The PDK used here is IHP SG13G2 with a modified .lib file: the timing, capacitance and power values were changed, while the .lef, .gds and wire RC files are unchanged. All results below are for the modified .lib, and differ from what the original PDK gives.

### src/rtl/pc_fetch_stack.sv
// Program counter and fetch stage with a LIFO hardware return stack for JAL/RET.
// The PC, stack pointer and sticky flags are registered; opcode and target are decoded straight from instr.
module pc_fetch_stack #(
    parameter int PC_W    = 10,
    parameter int INSTR_W = 16,
    parameter int DEPTH   = 8
) (
    input  logic                     clk,
    input  logic                     reset,
    input  logic                     en,
    input  logic                     s_inc,
    input  logic                     s_jal,
    input  logic                     s_ret,
    input  logic [INSTR_W-1:0]       instr,
    output logic [PC_W-1:0]          pc,
    output logic [5:0]               opcode,
    output logic [PC_W-1:0]          target,
    output logic [$clog2(DEPTH):0]   sp,
    output logic                     ovf,
    output logic                     unf
);

    localparam int SP_W = $clog2(DEPTH) + 1;
    localparam int IX_W = SP_W - 1;

    logic [PC_W-1:0] pc_r;
    logic [PC_W-1:0] pc_nxt_s;
    logic [PC_W-1:0] pc_inc_s;
    logic [SP_W-1:0] sp_r;
    logic [SP_W-1:0] sp_nxt_s;
    logic [SP_W-1:0] sp_dec_s;
    logic            ovf_r;
    logic            ovf_nxt_s;
    logic            unf_r;
    logic            unf_nxt_s;
    logic            push_s;
    logic [PC_W-1:0] stack_r [DEPTH];

    assign opcode   = instr[INSTR_W-1 -: 6];
    assign target   = instr[PC_W-1:0];
    assign pc_inc_s = pc_r + PC_W'(1);
    assign sp_dec_s = sp_r - SP_W'(1);

    assign pc  = pc_r;
    assign sp  = sp_r;
    assign ovf = ovf_r;
    assign unf = unf_r;

    // Next-state selection; ret beats jal beats inc/jump, and a stall holds everything.
    always_comb begin
        pc_nxt_s  = pc_r;
        sp_nxt_s  = sp_r;
        ovf_nxt_s = ovf_r;
        unf_nxt_s = unf_r;
        push_s    = 1'b0;
        if (en) begin
            if (s_ret) begin
                if (sp_r != SP_W'(0)) begin
                    pc_nxt_s = stack_r[sp_dec_s[IX_W-1:0]];
                    sp_nxt_s = sp_dec_s;
                end else begin
                    unf_nxt_s = 1'b1;
                    pc_nxt_s  = pc_inc_s;
                end
            end else if (s_jal) begin
                pc_nxt_s = target;
                if (sp_r != SP_W'(DEPTH)) begin
                    push_s   = 1'b1;
                    sp_nxt_s = sp_r + SP_W'(1);
                end else begin
                    ovf_nxt_s = 1'b1;
                end
            end else if (s_inc) begin
                pc_nxt_s = pc_inc_s;
            end else begin
                pc_nxt_s = target;
            end
        end else begin
            pc_nxt_s = pc_r;
        end
    end

    // PC, stack pointer and sticky flag registers.
    always_ff @(posedge clk) begin
        if (reset) begin
            pc_r  <= PC_W'(0);
            sp_r  <= SP_W'(0);
            ovf_r <= 1'b0;
            unf_r <= 1'b0;
        end else begin
            pc_r  <= pc_nxt_s;
            sp_r  <= sp_nxt_s;
            ovf_r <= ovf_nxt_s;
            unf_r <= unf_nxt_s;
        end
    end

    // Return-address storage; contents are meaningless after reset, so no clear is needed.
    always_ff @(posedge clk) begin
        if (push_s && !reset) begin
            stack_r[sp_r[IX_W-1:0]] <= pc_inc_s;
        end
    end

endmodule

### config.mk
export PLATFORM = ihp-sg13g2
export DESIGN_NAME = pc_fetch_stack
export DESIGN_NICKNAME = d
export VERILOG_FILES = /design/src/rtl/pc_fetch_stack.sv
export SDC_FILE = /design/constraint.sdc
export NUM_CORES = 1
export LEC_CHECK = 0
export ABC_AREA = 1
export BUFFER_PORTS_ARGS = -buffer_cell sg13g2_buf_4
export CAP_MARGIN = 10
export CORE_MARGIN = 20
export CORE_UTILIZATION = 55
export DETAILED_ROUTE_END_ITERATION = 6
export GPL_TIMING_DRIVEN = 0
export LIB_FILES = /design/modified/sg13g2_stdcell_typ_1p20V_25C.lib
export PLACE_DENSITY = 0.77
export RECOVER_POWER = 50
export SYNTH_ARGS = -nofsm -noshare
export SYNTH_HDL_FRONTEND = slang
export SYNTH_SLANG_ARGS = --single-unit
### constraint.sdc
create_clock -name clk -period 2 [get_ports clk]
set_clock_uncertainty 0.05 [all_clocks]
set_input_delay 0.2 -clock clk [delete_from_list [all_inputs] [get_ports clk]]
set_output_delay 0.2 -clock clk [all_outputs]
set_load 0.02 [all_outputs]
### ihp-sg13g2_excerpts/config.mk
# Some lines of ihp-sg13g2/config.mk
# The design's config.mk overrides what is set with ?=.
export DONT_USE_CELLS += \
sg13g2_lgcp_1 \
sg13g2_sighold \
sg13g2_slgcp_1 \
sg13g2_dfrbp_2
export CORE_MARGIN ?= 17.5
export PLACE_DENSITY ?= 0.65
export MIN_ROUTING_LAYER    ?= Metal2
export MAX_ROUTING_LAYER    ?= Metal5
### ihp-sg13g2_excerpts/tech.lef
# Some lines of ihp-sg13g2/lef/sg13g2_tech.lef
LAYER Metal1
  TYPE ROUTING ;
  DIRECTION HORIZONTAL ;
  PITCH 0.42 ;
  WIDTH 0.16 ;
END Metal1
LAYER Metal2
  TYPE ROUTING ;
  DIRECTION VERTICAL ;
  PITCH 0.48 ;
  WIDTH 0.20 ;
END Metal2
LAYER Metal3
  TYPE ROUTING ;
  DIRECTION HORIZONTAL ;
  PITCH 0.42 ;
  WIDTH 0.20 ;
END Metal3
LAYER Metal4
  TYPE ROUTING ;
  DIRECTION VERTICAL ;
  PITCH 0.48 ;
  WIDTH 0.20 ;
END Metal4
LAYER Metal5
  TYPE ROUTING ;
  DIRECTION HORIZONTAL ;
  PITCH 0.42 ;
  WIDTH 0.20 ;
END Metal5
# Some lines of ihp-sg13g2/lef/sg13g2_stdcell.lef
SITE CoreSite
  CLASS CORE ;
  SIZE 0.48 BY 3.78 ;
END CoreSite
### ihp-sg13g2_excerpts/setRC.tcl
# Some lines of ihp-sg13g2/setRC.tcl
# Resistance in kohm and capacitance in pF, per um of wire. Final timing uses extracted values instead.
set_layer_rc -layer Metal2 -resistance 2.53519E-03 -capacitance 1.69121E-04
set_layer_rc -layer Metal3 -resistance 1.54329E-03 -capacitance 1.82832E-04
set_layer_rc -layer Metal4 -resistance 6.31424E-04 -capacitance 1.66454E-04
set_layer_rc -layer Metal5 -resistance 6.84051E-04 -capacitance 8.57431E-05
set_wire_rc -signal -resistance 2.07259E-03 -capacitance 1.73072E-04
set_wire_rc -clock -resistance 2.48603E-03 -capacitance 1.44812E-04
### ihp-sg13g2_excerpts/modified/cells.lib
/* Modified .lib (not the original IHP SG13G2 values) */
/* An excerpt, not the whole library; the values are the modified ones that the flow read. Cells:
   for some kinds of gate, the type with the most instances after synthesis (run 1). Some cells of
   the worst setup path after layout (run 1) are included. Some of that path's arcs have their delay
   table, with only the index points near the path's slews and loads. Where several tables fit an
   arc's edges, the slowest sets its delay; tables that set no delay on this path are left out. The
   other tables are samples, cut to their first index points. Other cells, attributes and tables are
   omitted. */
/* /design/modified/sg13g2_stdcell_typ_1p20V_25C.lib (modified) */
library (sg13g2_stdcell_typ_1p20V_25C) {
  delay_model : table_lookup;
  capacitive_load_unit (1,pf);
  leakage_power_unit : "1pW";
  time_unit : "1ns";
  voltage_unit : "1V";
  nom_voltage : 1.2;
  power_lut_template (POWER_7x7ds1) {
    variable_1 : input_transition_time;
    variable_2 : total_output_net_capacitance;
  }
  lu_table_template (TIMING_DELAY_7x7ds1) {
    variable_1 : input_net_transition;
    variable_2 : total_output_net_capacitance;
  }
  power_lut_template (passive_POWER_7x1ds1) {
    variable_1 : input_transition_time;
  }
  cell (sg13g2_a21oi_1) {
    area : 9.072;
    cell_leakage_power : 52.6594;
    pin (Y) {
      direction : "output";
      function : "!((A1*A2)+B1)";
    }
    pin (A1) {
      direction : "input";
      capacitance : 0.00289336;
      rise_capacitance : 0.00286648;
      fall_capacitance : 0.00292024;
    }
    pin (A2) {
      direction : "input";
      capacitance : 0.00292751;
      rise_capacitance : 0.00297199;
      fall_capacitance : 0.00288303;
    }
    pin (B1) {
      direction : "input";
      capacitance : 0.00276316;
      rise_capacitance : 0.00283085;
      fall_capacitance : 0.00269548;
    }
  }
  cell (sg13g2_a21oi_2) {
    area : 14.5152;
    pin (Y) {
      direction : "output";
      function : "!((A1*A2)+B1)";
      timing () {
        related_pin : "B1";
        timing_sense : negative_unate;
        timing_type : combinational;
        when : "(A1 * !A2)";
        cell_rise (TIMING_DELAY_7x7ds1) {
          index_1 ("0.0186, 0.0966, 0.174");
          index_2 ("0.001, 0.0468, 0.078");
          values ( \
            "0.0602988, 0.265797, 0.401598", \
            "0.0990814, 0.318651, 0.454801", \
            "0.121753, 0.369503, 0.507235" \
          );
        }
      }
    }
    pin (A1) {
      direction : "input";
      capacitance : 0.00558052;
      rise_capacitance : 0.00552779;
      fall_capacitance : 0.00563324;
    }
    pin (A2) {
      direction : "input";
      capacitance : 0.00583707;
      rise_capacitance : 0.00592451;
      fall_capacitance : 0.00574963;
    }
    pin (B1) {
      direction : "input";
      capacitance : 0.00541451;
      rise_capacitance : 0.00555038;
      fall_capacitance : 0.00527862;
    }
  }
  cell (sg13g2_buf_1) {
    area : 7.2576;
    cell_leakage_power : 62.8807;
    pin (X) {
      direction : "output";
      function : "A";
    }
    pin (A) {
      direction : "input";
      capacitance : 0.00307821;
      rise_capacitance : 0.00311811;
      fall_capacitance : 0.00303831;
    }
  }
  cell (sg13g2_buf_4) {
    area : 14.5152;
    pin (X) {
      direction : "output";
      function : "A";
      timing () {
        related_pin : "A";
        timing_sense : positive_unate;
        timing_type : combinational;
        cell_rise (TIMING_DELAY_7x7ds1) {
          index_1 ("0.0186, 0.0966");
          index_2 ("0.001, 0.0936, 0.156");
          values ( \
            "0.07228, 0.149401, 0.194304", \
            "0.114813, 0.193141, 0.23781" \
          );
        }
      }
    }
    pin (A) {
      direction : "input";
      capacitance : 0.00503492;
      rise_capacitance : 0.00524851;
      fall_capacitance : 0.00482135;
    }
  }
  cell (sg13g2_dfrbpq_1) {
    area : 48.9888;
    cell_leakage_power : 209.312;
    pin (Q) {
      direction : "output";
      function : "IQ";
    }
    pin (CLK) {
      direction : "input";
      capacitance : 0.00290816;
      rise_capacitance : 0.00311782;
      fall_capacitance : 0.00266357;
      internal_power () {
        rise_power (passive_POWER_7x1ds1) {
          index_1 ("0.0186, 0.0966, 0.174");
          values ( \
            "0.013698, 0.013219, 0.0132518" \
          );
        }
      }
    }
    pin (D) {
      direction : "input";
      capacitance : 0.0014906;
      rise_capacitance : 0.00148001;
      fall_capacitance : 0.00150121;
    }
    pin (RESET_B) {
      direction : "input";
      capacitance : 0.00534099;
      rise_capacitance : 0.00535142;
      fall_capacitance : 0.0053323;
    }
    ff (IQ,IQN) {
      clear : "RESET_B'";
      clocked_on : "CLK";
      next_state : "D";
    }
  }
  cell (sg13g2_dfrbpq_2) {
    area : 50.8032;
    pin (Q) {
      direction : "output";
      function : "IQ";
      timing () {
        related_pin : "CLK";
        timing_sense : non_unate;
        timing_type : rising_edge;
        cell_rise (TIMING_DELAY_7x7ds1) {
          index_1 ("0.0186, 0.0966, 0.174");
          index_2 ("0.001, 0.0468");
          values ( \
            "0.252893, 0.36126", \
            "0.309592, 0.417945", \
            "0.34838, 0.456709" \
          );
        }
      }
    }
    pin (CLK) {
      direction : "input";
      capacitance : 0.00291801;
      rise_capacitance : 0.00312802;
      fall_capacitance : 0.002673;
    }
    pin (D) {
      direction : "input";
      capacitance : 0.00149444;
      rise_capacitance : 0.001484;
      fall_capacitance : 0.0015049;
    }
    pin (RESET_B) {
      direction : "input";
      capacitance : 0.00538726;
      rise_capacitance : 0.00539813;
      fall_capacitance : 0.00537819;
    }
    ff (IQ,IQN) {
      clear : "RESET_B'";
      clocked_on : "CLK";
      next_state : "D";
    }
  }
  cell (sg13g2_inv_1) {
    area : 5.4432;
    cell_leakage_power : 32.7617;
    pin (Y) {
      direction : "output";
      function : "!(A)";
    }
    pin (A) {
      direction : "input";
      capacitance : 0.00367034;
      rise_capacitance : 0.00373658;
      fall_capacitance : 0.00360411;
    }
  }
  cell (sg13g2_inv_8) {
    area : 18.144;
    pin (Y) {
      direction : "output";
      function : "!(A)";
      timing () {
        related_pin : "A";
        timing_sense : negative_unate;
        timing_type : combinational;
        cell_fall (TIMING_DELAY_7x7ds1) {
          index_1 ("0.0186, 0.0966");
          index_2 ("0.001, 0.1872");
          values ( \
            "0.0211963, 0.0961782", \
            "0.0413428, 0.156788" \
          );
        }
      }
    }
    pin (A) {
      direction : "input";
      capacitance : 0.0287369;
      rise_capacitance : 0.0292507;
      fall_capacitance : 0.0282231;
    }
  }
  cell (sg13g2_nand2_1) {
    area : 7.2576;
    cell_leakage_power : 61.7467;
    pin (Y) {
      direction : "output";
      function : "!(A*B)";
    }
    pin (A) {
      direction : "input";
      capacitance : 0.00363627;
      rise_capacitance : 0.00368883;
      fall_capacitance : 0.00358372;
    }
    pin (B) {
      direction : "input";
      capacitance : 0.00375243;
      rise_capacitance : 0.003901;
      fall_capacitance : 0.00360385;
    }
  }
  cell (sg13g2_nand2_2) {
    area : 10.8864;
    pin (Y) {
      direction : "output";
      function : "!(A*B)";
      timing () {
        related_pin : "B";
        timing_sense : negative_unate;
        timing_type : combinational;
        cell_rise (TIMING_DELAY_7x7ds1) {
          index_1 ("0.0186, 0.0966, 0.174");
          index_2 ("0.001, 0.0468");
          values ( \
            "0.0408571, 0.149939", \
            "0.0809627, 0.221617", \
            "0.101591, 0.278956" \
          );
        }
      }
    }
    pin (A) {
      direction : "input";
      capacitance : 0.00704544;
      rise_capacitance : 0.00716212;
      fall_capacitance : 0.00692878;
    }
    pin (B) {
      direction : "input";
      capacitance : 0.00719854;
      rise_capacitance : 0.00749991;
      fall_capacitance : 0.00689718;
    }
  }
  cell (sg13g2_nor2_1) {
    area : 7.2576;
    cell_leakage_power : 33.9986;
    pin (Y) {
      direction : "output";
      function : "!(A+B)";
      internal_power () {
        related_pin : "B";
        rise_power (POWER_7x7ds1) {
          index_1 ("0.0186, 0.0966, 0.174");
          index_2 ("0.001, 0.0234");
          values ( \
            "0.0023832, 0.00282896", \
            "0.0022942, 0.00255872", \
            "0.00245861, 0.00253512" \
          );
        }
      }
    }
    pin (A) {
      direction : "input";
      capacitance : 0.00304068;
      rise_capacitance : 0.00301218;
      fall_capacitance : 0.00306918;
    }
    pin (B) {
      direction : "input";
      capacitance : 0.00291906;
      rise_capacitance : 0.00299277;
      fall_capacitance : 0.00284534;
    }
  }
  cell (sg13g2_nor2_2) {
    area : 10.8864;
    pin (Y) {
      direction : "output";
      function : "!(A+B)";
      timing () {
        related_pin : "B";
        timing_sense : negative_unate;
        timing_type : combinational;
        cell_rise (TIMING_DELAY_7x7ds1) {
          index_1 ("0.0186, 0.0966");
          index_2 ("0.0234, 0.039, 0.0648");
          values ( \
            "0.112228, 0.163822, 0.24833", \
            "0.150563, 0.203315, 0.288416" \
          );
        }
      }
    }
    pin (A) {
      direction : "input";
      capacitance : 0.00580332;
      rise_capacitance : 0.0057576;
      fall_capacitance : 0.00584904;
    }
    pin (B) {
      direction : "input";
      capacitance : 0.00560432;
      rise_capacitance : 0.00575112;
      fall_capacitance : 0.00545751;
    }
  }
  cell (sg13g2_o21ai_1) {
    area : 9.072;
    cell_leakage_power : 88.648;
    pin (Y) {
      direction : "output";
      function : "!((A1+A2)*B1)";
      timing () {
        related_pin : "A2";
        timing_sense : negative_unate;
        timing_type : combinational;
        cell_rise (TIMING_DELAY_7x7ds1) {
          index_1 ("0.0186, 0.0966");
          index_2 ("0.001, 0.0234, 0.039");
          values ( \
            "0.0532203, 0.196891, 0.2946", \
            "0.0799866, 0.229313, 0.327342" \
          );
        }
      }
      internal_power () {
        related_pin : "B1";
        rise_power (POWER_7x7ds1) {
          index_1 ("0.0186, 0.0966, 0.174");
          index_2 ("0.001, 0.0234");
          values ( \
            "0.00205411, 0.00267701", \
            "0.00186809, 0.00239073", \
            "0.00204793, 0.00221528" \
          );
        }
      }
    }
    pin (A1) {
      direction : "input";
      capacitance : 0.00438302;
      rise_capacitance : 0.00450343;
      fall_capacitance : 0.0042626;
    }
    pin (A2) {
      direction : "input";
      capacitance : 0.00434278;
      rise_capacitance : 0.0045858;
      fall_capacitance : 0.00409976;
    }
    pin (B1) {
      direction : "input";
      capacitance : 0.00417252;
      rise_capacitance : 0.00428951;
      fall_capacitance : 0.00405553;
    }
  }
  cell (sg13g2_or2_1) {
    area : 9.072;
    cell_leakage_power : 48.2559;
    pin (X) {
      direction : "output";
      function : "(A+B)";
      timing () {
        related_pin : "A";
        timing_sense : positive_unate;
        timing_type : combinational;
        cell_rise (TIMING_DELAY_7x7ds1) {
          index_1 ("0.0186, 0.0966");
          index_2 ("0.001, 0.0234, 0.039");
          values ( \
            "0.0682037, 0.148033, 0.200587", \
            "0.113172, 0.193634, 0.246252" \
          );
        }
      }
    }
    pin (A) {
      direction : "input";
      capacitance : 0.00318469;
      rise_capacitance : 0.0031725;
      fall_capacitance : 0.00319687;
    }
    pin (B) {
      direction : "input";
      capacitance : 0.00296328;
      rise_capacitance : 0.00303016;
      fall_capacitance : 0.0028964;
    }
  }
  cell (sg13g2_tiehi) {
    area : 7.2576;
    cell_leakage_power : 41.8076;
    pin (L_HI) {
      direction : "output";
      function : "1";
    }
  }
  cell (sg13g2_xnor2_1) {
    area : 14.5152;
    cell_leakage_power : 87.6452;
    pin (Y) {
      direction : "output";
      function : "!(A^B)";
      timing () {
        related_pin : "A";
        timing_sense : non_unate;
        timing_type : combinational;
        cell_rise (TIMING_DELAY_7x7ds1) {
          index_1 ("0.0186, 0.0966, 0.174");
          index_2 ("0.001, 0.0234");
          values ( \
            "0.0609236, 0.208785", \
            "0.0917703, 0.244813", \
            "0.110933, 0.275931" \
          );
        }
      }
    }
    pin (A) {
      direction : "input";
      capacitance : 0.00719589;
      rise_capacitance : 0.00723837;
      fall_capacitance : 0.00715341;
    }
    pin (B) {
      direction : "input";
      capacitance : 0.00651304;
      rise_capacitance : 0.0065403;
      fall_capacitance : 0.00648577;
    }
  }
}
The following results are with the modified .lib, not the original.
# ---- The excerpt's cells in the synthesized netlist (run 1)
# cell_type count area_um2
set synth_cells_by_type {}
lappend synth_cells_by_type {o21ai_1 105 952.6}
lappend synth_cells_by_type {dfrbpq_1 96 4702.9}
lappend synth_cells_by_type {nor2_1 70 508.0}
lappend synth_cells_by_type {nand2_1 46 333.8}
lappend synth_cells_by_type {nand2_2 45 489.9}
lappend synth_cells_by_type {inv_1 45 244.9}
lappend synth_cells_by_type {a21oi_1 37 335.7}
lappend synth_cells_by_type {buf_1 23 166.9}
lappend synth_cells_by_type {nor2_2 11 119.8}
lappend synth_cells_by_type {buf_4 7 101.6}
lappend synth_cells_by_type {xnor2_1 5 72.6}
lappend synth_cells_by_type {a21oi_2 2 29.0}
lappend synth_cells_by_type {inv_8 1 18.1}
lappend synth_cells_by_type {or2_1 1 9.1}
lappend synth_cells_by_type {tiehi 1 7.3}
lappend synth_cells_by_type {{other types (13)} 100 1042.3}
lappend synth_cells_by_type {{all cells} 595 9134.5}

# ---- Cell delays on the worst setup path of the routed design (run 1)
# Loads are pin plus wire capacitance. Wire resistance can move a delay away from a plain table lookup.
dict set report layout_path_start {
  path_type {register to register}
  launch_clk_at_ns 0.3892
}
# cell_type pins edges input_wire_delay_ns in_slew_ns output_load_pF arc_delay_ns
set layout_arcs {}
lappend layout_arcs {dfrbpq_2 {CLK -> Q} {rise -> rise} 0.0000 0.0410 0.0176 0.3084}
lappend layout_arcs {buf_8 {A -> X} {rise -> rise} 0.0002 0.0731 0.0184 0.0909}
lappend layout_arcs {buf_8 {A -> X} {rise -> rise} 0.0003 0.0254 0.0742 0.0889}
lappend layout_arcs {inv_8 {A -> Y} {rise -> fall} 0.0010 0.0496 0.0443 0.0501}
lappend layout_arcs {nand2_2 {B -> Y} {fall -> rise} 0.0002 0.0363 0.0063 0.0633}
lappend layout_arcs {buf_4 {A -> X} {rise -> rise} 0.0001 0.0480 0.0344 0.1159}
lappend layout_arcs {nor2_2 {B -> Y} {rise -> fall} 0.0008 0.0511 0.0135 0.0542}
lappend layout_arcs {buf_2 {A -> X} {fall -> fall} 0.0001 0.0639 0.0135 0.1010}
lappend layout_arcs {nor2_2 {B -> Y} {fall -> rise} 0.0002 0.0346 0.0290 0.1386}
lappend layout_arcs {a21oi_2 {A1 -> Y} {rise -> fall} 0.0002 0.1567 0.0073 0.1416}
lappend layout_arcs {a21oi_2 {B1 -> Y} {fall -> rise} 0.0001 0.0943 0.0191 0.1844}
lappend layout_arcs {inv_2 {A -> Y} {rise -> fall} 0.0003 0.1634 0.0252 0.1290}
lappend layout_arcs {buf_4 {A -> X} {fall -> fall} 0.0002 0.0973 0.0160 0.1127}
lappend layout_arcs {o21ai_1 {A2 -> Y} {fall -> rise} 0.0003 0.0297 0.0063 0.0910}
lappend layout_arcs {a21oi_1 {B1 -> Y} {rise -> fall} 0.0001 0.0906 0.0026 0.0714}
dict set report layout_capture {
  arrival_time_ns 2.1348
  required_ns 2.1465
  slack_ns 0.0117
}

The following results are with the modified .lib, not the original.
==> impl_metrics.sql, run 1 <==
INSERT INTO impl_metrics (metric_group, metric, value, unit) VALUES
('run_status', 'run_status', 'finished, violations left', ''),
('run_status', 'failed_checks', 'fanout limit', ''),
('layout', 'layout_commonest_cell', 'o21ai_1', ''),
('worst_setup_path', 'critical_path_peak_fanout', '8', ''),
('logic_synthesis', 'synth_simple_gate_area_share', '20.8', '%'),
('layout', 'utilization_after_layout', '73.6', '%'),
('power', 'power_density', '474', 'nW/um^2'),
('logic_synthesis', 'synthesis.yosys.warnings', '1', ''),
('worst_setup_path', 'critical-path-slowest-cell', 'dfrbpq_2', ''),
('logic_synthesis', 'yosys-mux-area-fraction', '0', '%'),
('clock_network', 'clock-root-buffer', 'buf_4', ''),
('layout', 'area_delta_synth_final', '29.3', '%'),
('clock_network', 'later_pin_clock_latency_in_the_skew_report', '390', 'ps'),
('power', 'power.ir.vdd_worst', '8.42', 'mV'),
('sta', 'hold_viol', '0', ''),
('layout', 'count_of_nets_after_finishing', '855', ''),
('global_routing', 'gr-usage-all-layers', '9.89', '%'),
('worst_setup_path', 'cp_top_family', 'buffers and inverters', ''),
('global_routing', 'grt_start_max_net_pins', '17', ''),
('power', 'cellLeakagePower', '0.214', 'uW'),
('global_routing', 'grt_first_pass_wirelength', '31700', 'um'),
('job', 'cap_viol_max_count', '0', ''),
('worst_setup_path', 'timing.critical_path.arrival', '2130', 'ps'),
('logic_synthesis', 'synth_top_area_cell', 'dfrbpq_1', ''),
('clock_network', 'clock-sinks', '96', ''),
('sta', 'drv_fanout', '1', ''),
('sta', 'finalWorstPathRequiredPeriod', '1990', 'ps'),
('clock_network', 'tritoncts', 'done', ''),
('sta', 'unrepaired_setup_endpoints_after_global_routing', 'yes', ''),
('routing', 'drt_drc_violations_left', '0', ''),
('logic_synthesis', 'post_synth.cell_area_avg', '15.4', 'um^2'),
('die', 'die-area', '28500', 'um^2'),
('worst_setup_path', 'cells_along_the_critical_path', 'buf_8 > buf_8 > inv_8 > nand2_2 > buf_4 > nor2_2 > buf_2 > nor2_2 > a21oi_2 > a21oi_2 > inv_2 > buf_4 > o21ai_1 > a21oi_1', ''),
('layout', 'n_fill_cell', '721', ''),
('logic_synthesis', 'mappedNetlistArea', '9140', 'um^2'),
('sta', 'tns', '0', 'ps'),
('global_routing', 'first_global_vias', '4648', ''),
('die', 'placeable_core_area', '16000', 'um^2'),
('clock_network', 'max-clock-path-buffers', '2', ''),
('power', 'combinationalPowerShare', '14.6', '%'),
('logic_synthesis', 'main_combinational_cell_family_by_area_after_synthesis', 'simple AND/OR/NAND/NOR gates', ''),
('power', 'power_switching', '1100', 'uW'),
('hold_path', 'hold_path_class', 'in2reg', ''),
('worst_setup_path', 'cpPeakStageDelay', '310', 'ps'),
('layout', 'commonest_non_fill_non_tap_cells_in_the_layout', '105 x o21ai_1, 96 x tiehi, 89 x dfrbpq_1', ''),
('sta', 'final.period_utilization', '99.4', '%'),
('routing', 'totalWireLength', '21300', 'um'),
('logic_synthesis', 'synthesized_area_fraction_occupied_by_xor_and_xnor_cells', '1.11', '%'),
('worst_setup_path', 'worst-path-buf-inv', '7', ''),
('routing', 'dr.pass1.iters', '4', ''),
('die', 'die_span_x', '169', 'um'),
('sta', 'timing_max_transition_violations_final', '0', ''),
('global_routing', 'overflow', '0', ''),
('clock_network', 'cts_inserted_buffers', '17', ''),
('routing', 'wl_per_cell', '25.7', 'um'),
('placed_design', 'routability_cong', '0.490', ''),
('clock_network', 'cts.clk_slew.worst_paths', '40', 'ps'),
('layout', 'post_route_cells_drive_above_1_share', '26.4', '%'),
('layout', 'multi_input_comb_area', '3750', 'um^2'),
('routing', 'postRouteAntennaNets', '0', ''),
('layout', 'antenna_cells_inserted', '0', ''),
('logic_synthesis', 'synthTopCellsByArea', 'dfrbpq_1 51%, o21ai_1 10%, nor2_1 5.6%, nand2_2 5.4%, a21oi_1 3.7%', ''),
('die', 'ios', '54', ''),
('sta', 'worst_slew_margin', '86.4', '%'),
('placed_design', 'post-dp-hpwl', '15600', 'um'),
('worst_setup_path', 'path_class', 'reg2reg', ''),
('die', 'taps', '0', ''),
('power', 'p_int', '4500', 'uW'),
('routing', 'routed-via-count', '4845', ''),
('routing', 'via_per_inst', '5.83', ''),
('die', 'die_h', '169', 'um');
[logic make-up (layout without fill, tap and decap cells)]
| group | after synthesis | in the layout |
|---|---|---|
| simple gates | 215 | 215 |
| flops | 96 | 96 |
| xor+xnor | 7 | 7 |
| buf+inv | 105 | 246 |
| other cells | 1 | 96 |
| compound gates | 171 | 171 |
[per-stage QoR]
step | cells | instance area [um^2] | hold slack [ps] | total power (uW) | setup slack [ps]
after floorplan | 690 | 9820 | 354 | 4100 | 151
after global placement | 734 | 10500 | 374 | 4300 | -76.3
after detailed placement | 767 | 10700 | 335 | 4350 | -595
after CTS | 808 | 11500 | 23.0 | 5500 | 7.56
after global routing | 831 | 11800 | 19.4 | 5740 | -96.9
final | 831 | 11800 | 36.4 | 5600 | 11.7
[power by group through the flow]
| stage | Combinational (uW) | Sequential (uW) | Clock, uW |
|---|---|---|---|
| 6_report | 817 | 3650 | 1120 |
| 5_1_grt | 878 | 3670 | 1200 |
| 4_1_cts | 719 | 3650 | 1130 |
| 3_5_place_dp | 665 | 3680 | 0 |
| 3_3_place_gp | 629 | 3680 | 0 |
| 2_1_floorplan | 431 | 3670 | 0 |
[routing by layer]
layer / up-vias / routed length [um] / track usage, %
Metal1: 2394 / - / -
Metal3: 237 / 9050 / 15.6
Metal5: - / 10 / 0
Metal2: 2212 / 10800 / 24.2
Metal4: 2 / 1460 / 0.964
[state kept, by name (all words and copies together), names as in the netlist]
name     cells
sp           4
stack_r     80
pc          10
ovf          1
unf          1
[tightest hold or removal path, cell delays in order]
cell	delay, ps
buf_4	60
nand3_1	70
a21oi_1	90
[synthesized netlist by cell type]
library cell,instances
a22oi_1,26
nor4_1,3
buf_4,7
a221oi_1,1
nor2b_1,17
nor3_1,9
tiehi,1
buf_1,23
nor4_2,2
nor2_1,70
nand2_1,46
nor3_2,4
xor2_1,2
dfrbpq_1,96
nand3_1,7
nor2_2,11
a21oi_1,37
xnor2_1,5
inv_8,1
buf_2,16
inv_4,1
buf_8,2
inv_1,45
inv_2,10
or2_1,1
o21ai_1,105
a21oi_2,2
nand2_2,45
[worst paths after layout]
check                      from            end  cells past startpoint
setup / recovery          sp[2]          sp[0]                     14
hold / removal            s_ret            unf                      3
setup reg to reg          sp[2]          sp[0]                     14
hold reg to reg   stack_r[3][2]  stack_r[3][2]                      2
[final cells by class]
| cell class | instances | area share (%) |
|---|---|---|
| Sequential cell | 96 | 39.9 |
| Multi-Input combinational cell | 393 | 31.8 |
| Inverter | 57 | 3.24 |
| Timing Repair Buffer | 124 | 11.8 |
| Buffer | 48 | 4.09 |
| Tie cell | 96 | 5.90 |
| Clock buffer | 17 | 3.32 |
[repair_timing]
action,in CTS,in global routing
setup buffers,23,23
setup endpoints to repair,90,84
hold endpoints to repair,1,0
hold buffers,1,0
gates resized for setup,58,49
pin swaps,9,22
Note: power is estimated with default switching activity, not from simulation.
==> run 2: changes to the inputs <==
==> constraint.sdc (replaced) <==
create_clock -name clk -period 2 [get_ports clk]
set_clock_uncertainty 0.05 [all_clocks]
set_input_delay 0.1 -clock clk [delete_from_list [all_inputs] [get_ports clk]]
set_output_delay 0.1 -clock clk [all_outputs]
set_load 0.02 [all_outputs]
The following results are with the modified .lib, not the original.
==> run 2 against run 1 <==
The flow still finishes with violations (fanout limit). Cell area rose by 0.12%. Routed wire length rose by 0.26%. Power barely moved. Critical endpoint unchanged.
==> impl_metrics.sql, run 2 (synthesized netlist as in run 1, its figures left out) <==
INSERT INTO impl_metrics (metric_group, metric, value, unit) VALUES
('run_status', 'run_status', 'finished, violations left', ''),
('run_status', 'failed_checks', 'fanout limit', ''),
('global_routing', 'overflow', '0', ''),
('power', 'power.ir.vdd_worst', '8.43', 'mV'),
('global_routing', 'grt_first_pass_wirelength', '31800', 'um'),
('power', 'power_density', '473', 'nW/um^2'),
('sta', 'drv_fanout', '1', ''),
('layout', 'finish.instance_area', '11800', 'um^2'),
('die', 'floorplan.initialDensity', '56.9', '%'),
('die', 'ios', '54', ''),
('sta', 'max_slew.worst_pin.slew', '370', 'ps'),
('layout', 'commonest_non_fill_non_tap_cells_in_the_layout', '105 x o21ai_1, 96 x tiehi, 89 x dfrbpq_1', ''),
('worst_setup_path', 'timing.critical_path.required', '2150', 'ps'),
('sta', 'max_freq', '505', 'MHz'),
('global_routing', 'grt.busiest_layer', 'Metal2', ''),
('routing', 'routedLengthmetal2', '10900', 'um'),
('hold_path', 'worst_hold_path.num_cells', '5', ''),
('power', 'cellLeakagePower', '0.213', 'uW'),
('die', 'num_rows', '33', ''),
('hold_path', 'hold_path_class', 'in2reg', ''),
('layout', 'final-seq-area', '4720', 'um^2'),
('worst_setup_path', 'critical_path_peak_fanout', '8', ''),
('routing', 'drt_drc_violations_left', '0', ''),
('layout', 'area_delta_synth_final', '29.5', '%'),
('sta', 'finalWorstPathRequiredPeriod', '1980', 'ps'),
('routing', 'via_per_inst', '5.81', ''),
('layout', 'largest_register_ff_count', '80', ''),
('placed_design', 'dpl_cell_area', '10700', 'um^2'),
('placed_design', 'routability_cong', '0.490', ''),
('routing', 'totalWireLength', '21400', 'um'),
('global_routing', 'metal4_routing_resource_usage_after_global_routing', '0.964', '%'),
('clock_network', 'clock-sinks', '96', ''),
('worst_setup_path', 'worst_r2r_path_depth', '14', ''),
('worst_setup_path', 'critical-path-slowest-cell', 'dfrbpq_2', ''),
('worst_setup_path', 'timing.critical_path.arrival', '2120', 'ps'),
('global_routing', 'grt_start_max_net_pins', '17', ''),
('die', 'die_span_x', '169', 'um'),
('routing', 'routed-via-count', '4837', ''),
('hold_path', 'worstHoldEndpoint', 'pc[3]', ''),
('worst_setup_path', 'path_class', 'reg2reg', ''),
('routing', 'dr.pass1.iters', '5', ''),
('hold_path', 'worst_hold_startpoint', 'instr[3]', ''),
('global_routing', 'first_global_vias', '4651', ''),
('routing', 'wl_per_cell', '25.7', 'um'),
('worst_setup_path', 'cpPeakStageDelay', '310', 'ps'),
('global_routing', 'antenna_found_initial', '0', ''),
('clock_network', 'max-clock-path-buffers', '2', ''),
('sta', 'timing_max_transition_violations_final', '0', ''),
('job', 'cap_viol_max_count', '0', ''),
('die', 'die-area', '28500', 'um^2'),
('layout', 'layout_commonest_cell', 'o21ai_1', ''),
('sta', 'hold_viol', '0', ''),
('layout', 'multi_input_comb_area', '3750', 'um^2'),
('clock_network', 'later_pin_clock_latency_in_the_skew_report', '390', 'ps'),
('layout', 'n_fill_cell', '725', ''),
('worst_setup_path', 'ff2ff_setup_slack', '20', 'ps'),
('layout', 'count_of_nets_after_finishing', '856', ''),
('worst_setup_path', 'worstReg2RegEnd', 'sp[0]', ''),
('placed_design', 'port_buffer_cells', '44', ''),
('layout', 'post_route_cells_drive_above_1_share', '26.2', '%'),
('clock_network', 'tritoncts', 'done', ''),
('clock_network', 'cts_inserted_buffers', '17', ''),
('global_routing', 'gr-usage-all-layers', '9.90', '%'),
('clock_network', 'cts_h_tree_depth', '4', ''),
('worst_setup_path', 'cells_along_the_critical_path', 'buf_8 > buf_8 > inv_8 > nand2_2 > buf_4 > nor2_2 > buf_2 > nor2_2 > a21oi_2 > a21oi_2 > inv_2 > buf_4 > o21ai_1 > a21oi_1', ''),
('worst_setup_path', 'worstReg2RegStart', 'sp[2]', ''),
('clock_network', 'clock-root-buffer', 'buf_4', ''),
('routing', 'dr_wl_metal3', '9010', 'um'),
('worst_setup_path', 'cp-start-kind', 'flip-flop', ''),
('global_routing', 'use_metal2', '24.2', '%'),
('sta', 'worst_slew_margin', '85.2', '%'),
('die', 'placeable_core_area', '16000', 'um^2'),
('worst_setup_path', 'setup.worst_path.end_class', 'flip-flop', ''),
('global_routing', 'grtUsagemetal3', '15.6', '%'),
('clock_network', 'cts.clk_slew.worst_paths', '40', 'ps'),
('layout', 'antenna_cells_inserted', '0', ''),
('routing', 'postRouteAntennaNets', '0', ''),
('layout', 'utilization_after_layout', '73.7', '%'),
('sta', 'tns', '0', 'ps'),
('die', 'die_h', '169', 'um'),
('die', 'taps', '0', ''),
('routing', 'wl_metal4', '1380', 'um'),
('routing', 'drtIter0Drc', '277', ''),
('sta', 'unrepaired_setup_endpoints_after_global_routing', 'yes', ''),
('sta', 'timing.final.setup_violations', '0', ''),
('placed_design', 'post-dp-hpwl', '15600', 'um'),
('sta', 'hold_ws', '14.0', 'ps'),
('sta', 'final.period_utilization', '98.9', '%');
## run 2: timing repair
item	in CTS	in global routing
endpoints found under the setup margin	90	85
hold endpoints to repair	1	1
pin swaps	9	23
hold buffers	2	1
setup buffers	23	23
resized for setup	58	48
## run 2: critical path, delay by kind of cell, from the launching register on
kind                   cells  cell delay (ps)
DFF                        1              310
and+or+nand+nor            3              240
AOI/OAI and AO/OA          4              490
buffers and inverters      7              690
## run 2: how the worst max path moves through the flow
stage,from,end,slack (ps),depth (start not counted)
global route,sp[0],sp[0],-90,14
CTS,sp[2],pc[4],8,16
detailed placement,sp[0],pc[0],-590,15
finish,sp[2],sp[0],20,14
global placement,pc[1],stack_r[1][7],-80,7
floorplan,pc[1],pc[9],150,10
## run 2: routing by layer
layer   vias up  share of wire [%]
Metal4        6                6.5
Metal5        -               0.21
Metal1     2398                  -
Metal2     2200                 51
Metal3      233                 42
## run 2: layout make-up
class | instances | area share (%)
inverter | 57 | 3.24
clock buffer | 17 | 3.31
timing repair buffer | 125 | 11.9
buffer | 48 | 4.08
tie | 96 | 5.89
multi-input combinational | 393 | 31.7
sequential | 96 | 39.9
## run 2: through the flow
stage / total power, uW / worst slack [ps] / cells
floorplan: 4100 / 151 / 690
global placement: 4300 / -76.3 / 734
detailed placement: 4350 / -595 / 767
CTS: 5500 / 7.56 / 809
global route: 5740 / -88.3 / 832
finish: 5600 / 21.6 / 832
## run 2: power by group
group	switching, uW	total, uW	internal, uW
clock	509	1130	616
sequential	95.9	3650	3560
combinational	492	818	326
==> run 3: changes to the inputs <==
--- a/config.mk
+++ b/config.mk
@@ -14,7 +14,6 @@
 export GPL_TIMING_DRIVEN = 0
 export LIB_FILES = /design/modified/sg13g2_stdcell_typ_1p20V_25C.lib
 export PLACE_DENSITY = 0.77
-export RECOVER_POWER = 50
 export SYNTH_ARGS = -nofsm -noshare
 export SYNTH_HDL_FRONTEND = slang
 export SYNTH_SLANG_ARGS = --single-unit
The following results are with the modified .lib, not the original.
==> run 3 against run 2 <==
The flow still finishes with violations (fanout limit). Utilization grew 0.95 points. Via count shrank 0.10%. Die area is the same.
==> impl_metrics.sql, run 3 (synthesized netlist as in run 1, its figures left out) <==
INSERT INTO impl_metrics (metric_group, metric, value, unit) VALUES
('run_status', 'run_status', 'finished, violations left', ''),
('run_status', 'failed_checks', 'fanout limit', ''),
('global_routing', 'gr-usage-all-layers', '9.90', '%'),
('placed_design', 'dpl.cell_count', '767', ''),
('power', 'power.ir.vdd_worst', '8.46', 'mV'),
('worst_setup_path', 'path_class', 'reg2reg', ''),
('sta', 'timing.final.setup_violations', '0', ''),
('die', 'floorplan.initialDensity', '56.9', '%'),
('layout', 'area_delta_synth_final', '31.1', '%'),
('clock_network', 'cts.clk_slew.worst_paths', '40', 'ps'),
('layout', 'final-seq-area', '4720', 'um^2'),
('routing', 'top_layer', 'Metal5', ''),
('layout', 'largest_register_ff_count', '80', ''),
('clock_network', 'cts_inserted_buffers', '17', ''),
('layout', 'utilization_after_layout', '74.6', '%'),
('worst_setup_path', 'timing.critical_path.arrival', '2130', 'ps'),
('layout', 'post_route_cells_drive_above_1_share', '28.7', '%'),
('hold_path', 'worst_hold_startpoint', 'instr[3]', ''),
('worst_setup_path', 'critical-path-slowest-cell', 'dfrbpq_2', ''),
('clock_network', 'clock-root-buffer', 'buf_4', ''),
('sta', 'timing_max_transition_violations_final', '0', ''),
('sta', 'final.period_utilization', '99.2', '%'),
('routing', 'wl_metal4', '1510', 'um'),
('worst_setup_path', 'cpPeakStageDelay', '310', 'ps'),
('worst_setup_path', 'cp_top_family', 'buffers and inverters', ''),
('placed_design', 'port_buffer_cells', '44', ''),
('job', 'cap_viol_max_count', '0', ''),
('layout', 'n_fill_cell', '707', ''),
('hold_path', 'hold_path_class', 'in2reg', ''),
('global_routing', 'antenna_found_initial', '0', ''),
('worst_setup_path', 'worst-path-buf-inv', '7', ''),
('sta', 'finalWorstPathRequiredPeriod', '1980', 'ps'),
('routing', 'via_per_inst', '5.81', ''),
('worst_setup_path', 'cp-start-kind', 'flip-flop', ''),
('die', 'taps', '0', ''),
('routing', 'wl_per_cell', '25.7', 'um'),
('global_routing', 'grt_start_max_net_pins', '17', ''),
('power', 'combinationalPowerShare', '14.9', '%'),
('worst_setup_path', 'setup.worst_path.end_class', 'flip-flop', ''),
('routing', 'routedLengthmetal2', '10800', 'um'),
('sta', 'max_freq', '504', 'MHz'),
('die', 'die_span_x', '169', 'um'),
('worst_setup_path', 'timing.critical_path.required', '2150', 'ps'),
('routing', 'dr.pass1.iters', '5', ''),
('power', 'power_switching', '1090', 'uW'),
('power', 'power_density', '468', 'nW/um^2'),
('sta', 'hold_viol', '0', ''),
('die', 'num_rows', '33', ''),
('power', 'power.share.clock', '20.0', '%'),
('worst_setup_path', 'crit_path_start', 'sp[2]', ''),
('layout', 'post_route_insts_no_fill', '832', ''),
('sta', 'tns', '0', 'ps'),
('sta', 'max_slew.worst_pin.slew', '370', 'ps'),
('global_routing', 'grt_first_pass_wirelength', '31800', 'um'),
('routing', 'dr_wl_metal3', '9040', 'um'),
('clock_network', 'max-clock-path-buffers', '2', ''),
('routing', 'routed-via-count', '4832', ''),
('layout', 'multi_input_comb_area', '3750', 'um^2'),
('placed_design', 'routability_cong', '0.490', ''),
('clock_network', 'tritoncts', 'done', ''),
('clock_network', 'later_pin_clock_latency_in_the_skew_report', '390', 'ps'),
('worst_setup_path', 'cells_along_the_critical_path', 'buf_8 > buf_8 > inv_8 > nand2_2 > buf_4 > nor2_2 > buf_2 > nor2_2 > a21oi_2 > a21oi_2 > inv_2 > buf_4 > o21ai_1 > a21oi_1', ''),
('worst_setup_path', 'ff2ff_setup_slack', '20', 'ps'),
('power', 'seq_power_share', '65.1', '%'),
('worst_setup_path', 'worstReg2RegStart', 'sp[2]', ''),
('sta', 'drv_fanout', '1', ''),
('die', 'die_h', '169', 'um'),
('layout', 'count_of_nets_after_finishing', '856', ''),
('layout', 'layout_commonest_cell', 'o21ai_1', ''),
('worst_setup_path', 'critical_path_peak_fanout', '8', ''),
('layout', 'antenna_cells_inserted', '0', ''),
('clock_network', 'clock-sinks', '96', ''),
('layout', 'commonest_non_fill_non_tap_cells_in_the_layout', '105 x o21ai_1, 96 x tiehi, 89 x dfrbpq_1', ''),
('sta', 'worst_slew_margin', '85.2', '%'),
('routing', 'drtIter0Drc', '295', ''),
('global_routing', 'first_global_vias', '4651', ''),
('routing', 'totalWireLength', '21300', 'um'),
('sta', 'unrepaired_setup_endpoints_after_global_routing', 'yes', ''),
('die', 'die-area', '28500', 'um^2'),
('global_routing', 'overflow', '0', ''),
('power', 'p_int', '4510', 'uW'),
('placed_design', 'post-dp-hpwl', '15600', 'um'),
('die', 'placeable_core_area', '16000', 'um^2'),
('clock_network', 'cts_h_tree_depth', '4', ''),
('power', 'cellLeakagePower', '0.210', 'uW'),
('die', 'ios', '54', ''),
('routing', 'drt_drc_violations_left', '0', ''),
('power', 'switching_share', '19.5', '%'),
('routing', 'postRouteAntennaNets', '0', '');
[run 3: changes by cell type in the layout (fill, tap and decap cells not counted)]
cell | before | now
buf_1 | 81 | 60
buf_4 | 41 | 62
[run 3: per-layer routing]
metal   up-vias  GRT usage (%)
Metal5        -              0
Metal4        7          0.964
Metal3      220           15.6
Metal2     2203           24.2
Metal1     2402              -
[run 3: stage by stage]
step                power [uW]  instance area [um^2]  hold WS (ps)  worst slack [ps]
floorplan                 4100                  9820           243               151
global placement          4300                 10500           290             -76.3
detailed placement        4350                 10700           235              -595
CTS                       5500                 11500          1.35              7.56
global route              5760                 12000          5.35             -88.3
finish                    5610                 12000          15.7              15.1
[run 3: final cells by class]
type,count,area share [%]
inverters,57,3.20
repair buffers,125,13.0
multi-input cells,393,31.3
flip-flops and latches,96,39.4
clock buffers,17,3.27
tie cells,96,5.82
plain buffers,48,4.03
[run 3: power by group through the flow]
stage               clock network (uW)  logic [uW]  registers, uW
detailed placement                   0         665           3680
floorplan                            0         431           3670
global placement                     0         629           3680
finish                            1120         833           3650
CTS                               1130         721           3650
global route                      1200         895           3670
[run 3: final timing paths]
check | end | cells past startpoint
hold reg to reg | stack_r[3][2] | 2
setup reg to reg | sp[0] | 14
setup / recovery | sp[0] | 14
hold / removal | pc[3] | 5
[run 3: worst reg2reg max path, stage by stage (launching register included)]
cell and delay [ps]:
dfrbpq_2 310, buf_8 90, buf_8 90, inv_8 50, nand2_2 60, buf_4 120
nor2_2 50, buf_2 100, nor2_2 140, a21oi_2 140, a21oi_2 190, inv_2 130
buf_4 110, o21ai_1 90, a21oi_1 70
[run 3: repair_timing]
| item | 4_1_cts | 5_1_grt |
|---|---|---|
| setup endpoints to repair | 90 | 85 |
| gates resized for setup | 58 | 48 |
| endpoints found under the hold margin | 1 | 1 |
| pin swaps | 9 | 23 |
| setup buffers | 23 | 23 |
| hold buffers | 2 | 1 |
